**config.mk**
```make
export PLATFORM = asap7
export DESIGN_NAME = mem_stage_flat
export DESIGN_NICKNAME = d
export VERILOG_FILES = /design/src/rtl/mem_stage_pkg.sv /design/src/rtl/mem_stage_if.sv /design/src/rtl/mem_align.sv /design/src/rtl/mem_stage.sv /design/src/flat_wrapper.sv
export SDC_FILE = /design/constraint.sdc
export NUM_CORES = 1
export LEC_CHECK = 0
export ABC_AREA = 1
export BUFFER_PORTS_ARGS = -buffer_cell BUFx2_ASAP7_75t_R
export CAP_MARGIN = 0
export CORE_MARGIN = 1
export CORE_UTILIZATION = 50
export CORNER = TC
export DETAILED_ROUTE_END_ITERATION = 10
export PLACE_DENSITY_LB_ADDON = 0.08
export SLEW_MARGIN = 20
export SYNTH_ARGS = -nofsm -noshare
export SYNTH_HDL_FRONTEND = slang
export SYNTH_SLANG_ARGS = --single-unit
```
**constraint.sdc**
```tcl
# times in ps, capacitances in fF
create_clock -name clk -period 380 [get_ports clk]
set_clock_uncertainty 20 [all_clocks]
set_input_delay 19 -clock clk [delete_from_list [all_inputs] [get_ports clk]]
set_output_delay 19 -clock clk [all_outputs]
set_load 3 [all_outputs]
```
**src/rtl/mem_stage_pkg.sv**
```systemverilog
// Shared definitions for the memory stage: memory-op and ALU codes, FSM states,
// and small op-decode helpers.
package mem_stage_pkg;

  typedef enum logic [2:0] {
    MEM_NONE = 3'd0,
    MEM_LW   = 3'd1,
    MEM_LB   = 3'd2,
    MEM_LBU  = 3'd3,
    MEM_SW   = 3'd4,
    MEM_SB   = 3'd5
  } mem_op_e;

  typedef enum logic [3:0] {
    ALU_ADD = 4'd0,
    ALU_SUB = 4'd1,
    ALU_AND = 4'd2,
    ALU_OR  = 4'd3,
    ALU_XOR = 4'd4,
    ALU_SLT = 4'd5,
    ALU_SLL = 4'd6,
    ALU_SRL = 4'd7,
    ALU_SRA = 4'd8,
    ALU_LUI = 4'd9
  } alu_op_e;

  typedef enum logic [1:0] {
    IDLE = 2'd0,
    BUS  = 2'd1,
    DONE = 2'd2
  } state_e;

  function automatic logic is_store(mem_op_e op);
    return (op == MEM_SW) || (op == MEM_SB);
  endfunction

  function automatic logic is_mem(mem_op_e op);
    return (op == MEM_LW) || (op == MEM_LB) || (op == MEM_LBU) || is_store(op);
  endfunction

  // Only word accesses can be misaligned; byte accesses are legal at any address.
  function automatic logic addr_misaligned(mem_op_e op, logic [1:0] lo);
    return ((op == MEM_LW) || (op == MEM_SW)) && (lo != 2'b00);
  endfunction

endpackage

```
**src/rtl/mem_stage_if.sv**
```systemverilog
// Execute handshake, data bus, writeback and exception signals of the memory stage.
interface mem_stage_if;
  logic        ex_valid;
  logic        ex_ready;
  logic [31:0] ex_addr;
  logic [31:0] ex_wdata;
  logic [2:0]  ex_mem_op;
  logic [4:0]  ex_wreg;

  logic        bus_req;
  logic        bus_we;
  logic [31:0] bus_addr;
  logic [3:0]  bus_be;
  logic [31:0] bus_wdata;
  logic        bus_ack;
  logic [31:0] bus_rdata;

  logic        wb_valid;
  logic [4:0]  wb_reg;
  logic [31:0] wb_data;

  logic        exc_adel;
  logic        exc_ades;
  logic        exc_buserr;
  logic [31:0] exc_badvaddr;

  modport master (
    input  ex_valid, ex_addr, ex_wdata, ex_mem_op, ex_wreg, bus_ack, bus_rdata,
    output ex_ready, bus_req, bus_we, bus_addr, bus_be, bus_wdata,
           wb_valid, wb_reg, wb_data, exc_adel, exc_ades, exc_buserr, exc_badvaddr
  );

  modport slave (
    output ex_valid, ex_addr, ex_wdata, ex_mem_op, ex_wreg, bus_ack, bus_rdata,
    input  ex_ready, bus_req, bus_we, bus_addr, bus_be, bus_wdata,
           wb_valid, wb_reg, wb_data, exc_adel, exc_ades, exc_buserr, exc_badvaddr
  );
endinterface

```
**src/rtl/mem_align.sv**
```systemverilog
// Little-endian byte-lane logic: store lane enables and replicated data,
// and load byte selection with sign/zero extension.
module mem_align
  import mem_stage_pkg::*;
(
  input  mem_op_e     op_i,
  input  logic [1:0]  lane_i,
  input  logic [31:0] wdata_i,
  input  logic [31:0] rdata_i,
  output logic [3:0]  be_o,
  output logic [31:0] st_data_o,
  output logic [31:0] ld_data_o
);

  logic [7:0] rd_byte;

  assign rd_byte = rdata_i[{lane_i, 3'b000} +: 8];

  always_comb begin
    be_o      = 4'b0000;
    st_data_o = 32'h0;
    ld_data_o = 32'h0;
    case (op_i)
      MEM_LW: begin
        be_o      = 4'b1111;
        ld_data_o = rdata_i;
      end
      MEM_LB: begin
        be_o      = 4'b0001 << lane_i;
        ld_data_o = {{24{rd_byte[7]}}, rd_byte};
      end
      MEM_LBU: begin
        be_o      = 4'b0001 << lane_i;
        ld_data_o = {24'h0, rd_byte};
      end
      MEM_SW: begin
        be_o      = 4'b1111;
        st_data_o = wdata_i;
      end
      // The byte is replicated on every lane; be_o picks the one the slave writes.
      MEM_SB: begin
        be_o      = 4'b0001 << lane_i;
        st_data_o = {4{wdata_i[7:0]}};
      end
      default: ;
    endcase
  end

endmodule

```
**src/rtl/mem_stage.sv**
```systemverilog
// Memory pipeline stage: accepts one op from execute, runs a single bus
// transaction for loads/stores (with ack timeout) and produces writeback or exceptions.
module mem_stage
  import mem_stage_pkg::*;
#(
  parameter int unsigned TIMEOUT = 255
) (
  input  logic clk,
  input  logic rst_n,
  mem_stage_if.master m
);

  localparam int CNT_W = (TIMEOUT > 1) ? $clog2(TIMEOUT + 1) : 1;

  state_e           state_q, state_d;
  mem_op_e          op_q, op_d;
  logic [31:0]      addr_q, addr_d;
  logic [31:0]      wdata_q, wdata_d;
  logic [31:0]      rdata_q, rdata_d;
  logic [4:0]       wreg_q, wreg_d;
  logic [CNT_W-1:0] cnt_q, cnt_d;
  logic             wb_valid_q, wb_valid_d;
  logic [4:0]       wb_reg_q, wb_reg_d;
  logic [31:0]      wb_data_q, wb_data_d;
  logic             adel_q, adel_d;
  logic             ades_q, ades_d;
  logic             buserr_q, buserr_d;
  logic [31:0]      badv_q, badv_d;

  mem_op_e     ex_op;
  logic [3:0]  align_be;
  logic [31:0] align_wdata;
  logic [31:0] align_ld;
  logic        in_bus;

  assign ex_op  = mem_op_e'(m.ex_mem_op);
  assign in_bus = (state_q == BUS);

  mem_align u_align (
    .op_i      (op_q),
    .lane_i    (addr_q[1:0]),
    .wdata_i   (wdata_q),
    .rdata_i   (rdata_q),
    .be_o      (align_be),
    .st_data_o (align_wdata),
    .ld_data_o (align_ld)
  );

  always_comb begin
    state_d    = state_q;
    op_d       = op_q;
    addr_d     = addr_q;
    wdata_d    = wdata_q;
    rdata_d    = rdata_q;
    wreg_d     = wreg_q;
    cnt_d      = cnt_q;
    wb_valid_d = 1'b0;
    wb_reg_d   = wb_reg_q;
    wb_data_d  = wb_data_q;
    adel_d     = 1'b0;
    ades_d     = 1'b0;
    buserr_d   = 1'b0;
    badv_d     = badv_q;
    case (state_q)
      IDLE: begin
        if (m.ex_valid) begin
          if (addr_misaligned(ex_op, m.ex_addr[1:0])) begin
            badv_d = m.ex_addr;
            if (ex_op == MEM_LW) adel_d = 1'b1;
            else                 ades_d = 1'b1;
          end else if (is_mem(ex_op)) begin
            op_d    = ex_op;
            addr_d  = m.ex_addr;
            wdata_d = m.ex_wdata;
            wreg_d  = is_store(ex_op) ? 5'd0 : m.ex_wreg;
            cnt_d   = '0;
            state_d = BUS;
          end else begin
            wb_valid_d = 1'b1;
            wb_reg_d   = m.ex_wreg;
            wb_data_d  = m.ex_addr;
          end
        end
      end
      // Ack wins over timeout when both land on the same cycle.
      BUS: begin
        if (m.bus_ack) begin
          rdata_d = m.bus_rdata;
          state_d = DONE;
        end else if (cnt_q == CNT_W'(TIMEOUT - 1)) begin
          buserr_d = 1'b1;
          badv_d   = addr_q;
          state_d  = IDLE;
        end else begin
          cnt_d = cnt_q + 1'b1;
        end
      end
      DONE: begin
        wb_valid_d = 1'b1;
        wb_reg_d   = wreg_q;
        wb_data_d  = is_store(op_q) ? 32'h0 : align_ld;
        state_d    = IDLE;
      end
      default: state_d = IDLE;
    endcase
  end

  always_ff @(posedge clk or negedge rst_n) begin
    if (!rst_n) begin
      state_q    <= IDLE;
      op_q       <= MEM_NONE;
      addr_q     <= 32'h0;
      wdata_q    <= 32'h0;
      rdata_q    <= 32'h0;
      wreg_q     <= 5'd0;
      cnt_q      <= '0;
      wb_valid_q <= 1'b0;
      wb_reg_q   <= 5'd0;
      wb_data_q  <= 32'h0;
      adel_q     <= 1'b0;
      ades_q     <= 1'b0;
      buserr_q   <= 1'b0;
      badv_q     <= 32'h0;
    end else begin
      state_q    <= state_d;
      op_q       <= op_d;
      addr_q     <= addr_d;
      wdata_q    <= wdata_d;
      rdata_q    <= rdata_d;
      wreg_q     <= wreg_d;
      cnt_q      <= cnt_d;
      wb_valid_q <= wb_valid_d;
      wb_reg_q   <= wb_reg_d;
      wb_data_q  <= wb_data_d;
      adel_q     <= adel_d;
      ades_q     <= ades_d;
      buserr_q   <= buserr_d;
      badv_q     <= badv_d;
    end
  end

  // Bus outputs decode straight from state so reset drops bus_req without a clock.
  assign m.ex_ready     = (state_q == IDLE);
  assign m.bus_req      = in_bus;
  assign m.bus_we       = in_bus & is_store(op_q);
  assign m.bus_addr     = in_bus ? {addr_q[31:2], 2'b00} : 32'h0;
  assign m.bus_be       = in_bus ? align_be : 4'b0000;
  assign m.bus_wdata    = in_bus ? align_wdata : 32'h0;
  assign m.wb_valid     = wb_valid_q;
  assign m.wb_reg       = wb_reg_q;
  assign m.wb_data      = wb_data_q;
  assign m.exc_adel     = adel_q;
  assign m.exc_ades     = ades_q;
  assign m.exc_buserr   = buserr_q;
  assign m.exc_badvaddr = badv_q;

endmodule

```
**src/flat_wrapper.sv**
```systemverilog
// flat-port wrapper written by rule: the top's interface ports become plain ports
module mem_stage_flat import mem_stage_pkg::*;
#(
  parameter int unsigned TIMEOUT = 255
)
  (clk, rst_n, m_ex_valid, m_ex_addr, m_ex_wdata, m_ex_mem_op, m_ex_wreg, m_bus_ack, m_bus_rdata, m_ex_ready, m_bus_req, m_bus_we, m_bus_addr, m_bus_be, m_bus_wdata, m_wb_valid, m_wb_reg, m_wb_data, m_exc_adel, m_exc_ades, m_exc_buserr, m_exc_badvaddr);
  mem_stage_if m_i ();
  input  logic clk;
  input  logic rst_n;
  input wire logic [$bits(m_i.ex_valid)-1:0] m_ex_valid;
  input wire logic [$bits(m_i.ex_addr)-1:0] m_ex_addr;
  input wire logic [$bits(m_i.ex_wdata)-1:0] m_ex_wdata;
  input wire logic [$bits(m_i.ex_mem_op)-1:0] m_ex_mem_op;
  input wire logic [$bits(m_i.ex_wreg)-1:0] m_ex_wreg;
  input wire logic [$bits(m_i.bus_ack)-1:0] m_bus_ack;
  input wire logic [$bits(m_i.bus_rdata)-1:0] m_bus_rdata;
  output wire logic [$bits(m_i.ex_ready)-1:0] m_ex_ready;
  output wire logic [$bits(m_i.bus_req)-1:0] m_bus_req;
  output wire logic [$bits(m_i.bus_we)-1:0] m_bus_we;
  output wire logic [$bits(m_i.bus_addr)-1:0] m_bus_addr;
  output wire logic [$bits(m_i.bus_be)-1:0] m_bus_be;
  output wire logic [$bits(m_i.bus_wdata)-1:0] m_bus_wdata;
  output wire logic [$bits(m_i.wb_valid)-1:0] m_wb_valid;
  output wire logic [$bits(m_i.wb_reg)-1:0] m_wb_reg;
  output wire logic [$bits(m_i.wb_data)-1:0] m_wb_data;
  output wire logic [$bits(m_i.exc_adel)-1:0] m_exc_adel;
  output wire logic [$bits(m_i.exc_ades)-1:0] m_exc_ades;
  output wire logic [$bits(m_i.exc_buserr)-1:0] m_exc_buserr;
  output wire logic [$bits(m_i.exc_badvaddr)-1:0] m_exc_badvaddr;
  assign m_i.ex_valid = m_ex_valid;
  assign m_i.ex_addr = m_ex_addr;
  assign m_i.ex_wdata = m_ex_wdata;
  assign m_i.ex_mem_op = m_ex_mem_op;
  assign m_i.ex_wreg = m_ex_wreg;
  assign m_i.bus_ack = m_bus_ack;
  assign m_i.bus_rdata = m_bus_rdata;
  assign m_ex_ready = m_i.ex_ready;
  assign m_bus_req = m_i.bus_req;
  assign m_bus_we = m_i.bus_we;
  assign m_bus_addr = m_i.bus_addr;
  assign m_bus_be = m_i.bus_be;
  assign m_bus_wdata = m_i.bus_wdata;
  assign m_wb_valid = m_i.wb_valid;
  assign m_wb_reg = m_i.wb_reg;
  assign m_wb_data = m_i.wb_data;
  assign m_exc_adel = m_i.exc_adel;
  assign m_exc_ades = m_i.exc_ades;
  assign m_exc_buserr = m_i.exc_buserr;
  assign m_exc_badvaddr = m_i.exc_badvaddr;
  mem_stage #(.TIMEOUT(TIMEOUT)) u_core (.clk(clk), .rst_n(rst_n), .m(m_i));
endmodule
```
==> flow_summary.json <==
{
  "status": "complete, but fails checks",
  "violations": "negative setup slack",
  "rows": 66,
  "drv_slew": 0,
  "dieHeight_um": 19.95,
  "dp_slack_ps": 41.41,
  "grt_pass1_wl_um": 6259,
  "worstPathArrival_ps": 432,
  "syn2layout_area_growth_pct": 46.02,
  "peakVddDrop_v": 0.004843,
  "startpoint_type": "flop",
  "drtAntennaViolNets": 0,
  "synth_fa_ha_area_frac": 0,
  "clkSinkCount": 187,
  "finalSetupViolCount": 8,
  "critical_path_class": "flop to flop",
  "yosys.area_share.simple": 0.1740,
  "port_buffers": 249,
  "fp.dieW_um": 19.95,
  "wire_per_inst_um": 1.939,
  "r2r_setup_slack_ps": -4,
  "cap_violations": 0,
  "p_leak_nw": 174.1,
  "grt_max_degree": 69,
  "drcViolationCount": 0,
  "max_slew_margin": 0.4701,
  "period_minus_slack_ps": 383.9,
  "hold_class": "primary input to flop",
  "core_area_um2": 318.5,
  "synth_seq_cells": 187,
  "placedCellCount": 1680,
  "netlist_area_um2": 161.0,
  "dr.pass1.iters": 4,
  "crit_required_ps": 428,
  "cts_root_buffer": "BUFx4",
  "seq_area_frac_synth": 0.4402,
  "syn_avg_cell_area_um2": 0.1386,
  "grtUsageTotal": 0.1228,
  "grt_pass1_vias": 12560,
  "utilization": 0.7382,
  "clockBufferDepth": 2,
  "finalCritPeriodShare": 1.010,
  "cts_buffers": 17,
  "ys_warn_count": 1,
  "cts_tree": "done",
  "clock_latency_ps": 88,
  "gp_congestion": 0.5751,
  "boundaryPins": 252,
  "tightest_slew_ps": 169.6,
  "initial_core_util": 0.5055,
  "final_cells": 2278,
  "rsz0062_at_grt": "true",
  "synth_comb_area_leader": "compound AO/OA/AOI/OAI gates",
  "crit_fanout": 50,
  "p_per_area_nw_per_um2": 16350,
  "layout_commonest_cell": "BUFx2",
  "fmaxAchievable_ghz": 2.605,
  "gr-total-overflow": 0,
  "place_hpwl_um": 2820,
  "synth_xor_area_frac": 0.001992,
  "end_kind": "flop",
  "clk_pin_slew_ps": 22,
  "fin_ws_ps": -3.933,
  "cts_htree_levels": 4,
  "fp.dieArea_um2": 397.8,
  "drtIter0Drc": 342,
  "synth-compound-area-share": 0.2817,
  "synth.distinct_cells": 25,
  "finalSetupTns_ps": -16.34,
  "synthCells": 1162,
  "hold_viol": 0,
  "layout-drive-gt1-share": 0.4273,
  "diodes": 0,
  "nets": 2241,
  "drt_wl_total_um": 4418,
  "via_count": 14700,
  "timing.hold.ws_ps": 3.916,
  "vias_per_cell": 6.452,
  "final_cell_mix": "BUFx2 (805), DFFASRHQNx1 (187), TIEHIx1 (187)"
}
worst paths after layout:
check | startpoint | endpoint | depth (start not counted)
max | u_core.state_q[1] | u_core.addr_q[19] | 10
min | m_ex_mem_op[2] | u_core.m.exc_adel | 6
max reg2reg | u_core.state_q[1] | u_core.addr_q[19] | 10
min reg2reg | u_core.addr_q[23] | u_core.addr_q[23] | 1
max in group asynchronous | rst_n | u_core.m.wb_data[12] | 6
min in group asynchronous | rst_n | u_core.m.exc_badvaddr[24] | 6
Yosys cell counts:
| master | instances | area share |
|---|---|---|
| AND2x2 | 4 | 0.0022 |
| BUFx12f | 7 | 0.011 |
| BUFx6f | 14 | 0.013 |
| INVx2 | 6 | 0.0022 |
| AND3x1 | 51 | 0.028 |
| AOI21x1 | 178 | 0.13 |
| AO21x1 | 87 | 0.047 |
| NAND2x1 | 68 | 0.037 |
| NAND3x2 | 1 | 0.0018 |
| NAND2x2 | 7 | 0.0063 |
| OA21x2 | 3 | 0.0019 |
| XOR2x2 | 2 | 0.0020 |
| NOR2x2 | 6 | 0.0054 |
| INVx1 | 169 | 0.046 |
| OAI21x1 | 123 | 0.089 |
| BUFx2 | 51 | 0.023 |
| INVx3 | 3 | 0.0014 |
| NOR2x1 | 142 | 0.077 |
| AOI22x1 | 16 | 0.014 |
| DFFASRHQNx1 | 187 | 0.44 |
| BUFx3 | 9 | 0.0049 |
| OR4x1 | 25 | 0.016 |
| AND4x1 | 1 | 0.00063 |
| TIELOx1 | 1 | 0.00027 |
| TIEHIx1 | 1 | 0.00027 |
metrics by stage:
step	instance area, µm²	power [mW]
after floorplan	169.2	2.684
after global placement	186.9	3.058
after detailed placement	186.9	3.074
after CTS	218.7	3.736
after global routing	235.1	3.977
final	235.1	3.845
cells by family (layout without fill, tap and decap cells):
logic type,count (synthesis),after routing
other cells,2,189
xor+xnor,2,2
compound gates,407,407
simple gates,305,305
buf+inv,259,1056
flops,187,187
cell type report:
cell class                      count  area [µm²]
Tap cell                          132       3.849
Fill cell                        1654       83.40
Inverter                          178       8.063
Sequential cell                   187       70.89
Tie cell                          189       8.267
Clock buffer                       21       4.053
Clock inverter                     11       1.648
Timing Repair Buffer              846       64.24
Multi-Input combinational cell    714       74.11
what timing repair did:
| action | CTS | global route |
|---|---|---|
| hold buffers | 345 | 213 |
| endpoints found under the setup margin | 28 | 51 |
| gates cloned | 0 | 1 |
| pin swaps | 0 | 2 |
| endpoints found under the hold margin | 254 | 137 |
| setup buffers | 3 | 4 |
report_power, final:
group,switching (mW),internal [mW]
clock network,0.242,0.239
registers,0.187,0.969
logic,1.32,0.884
total,1.75,2.09
worst max-delay path: stages (launching register included):
cell and delay, ps:
DFFASRHQNx1 67, BUFx3 25, BUFx6f 24, NAND2x2 24
NOR2x1 21, NAND2x2 22, BUFx24 32, NOR2x1 24
BUFx2 26, AOI21x1 11, BUFx2 23
routing by layer:
layer  share of wire  track usage  wire (µm)
M7                 0            0          0
M6                 0            0          0
M5             0.035      0.02627        154
M4              0.12      0.03224        510
M3              0.50       0.2490       2229
M2              0.34       0.2942       1523
(Power assumes the default switching activity.)
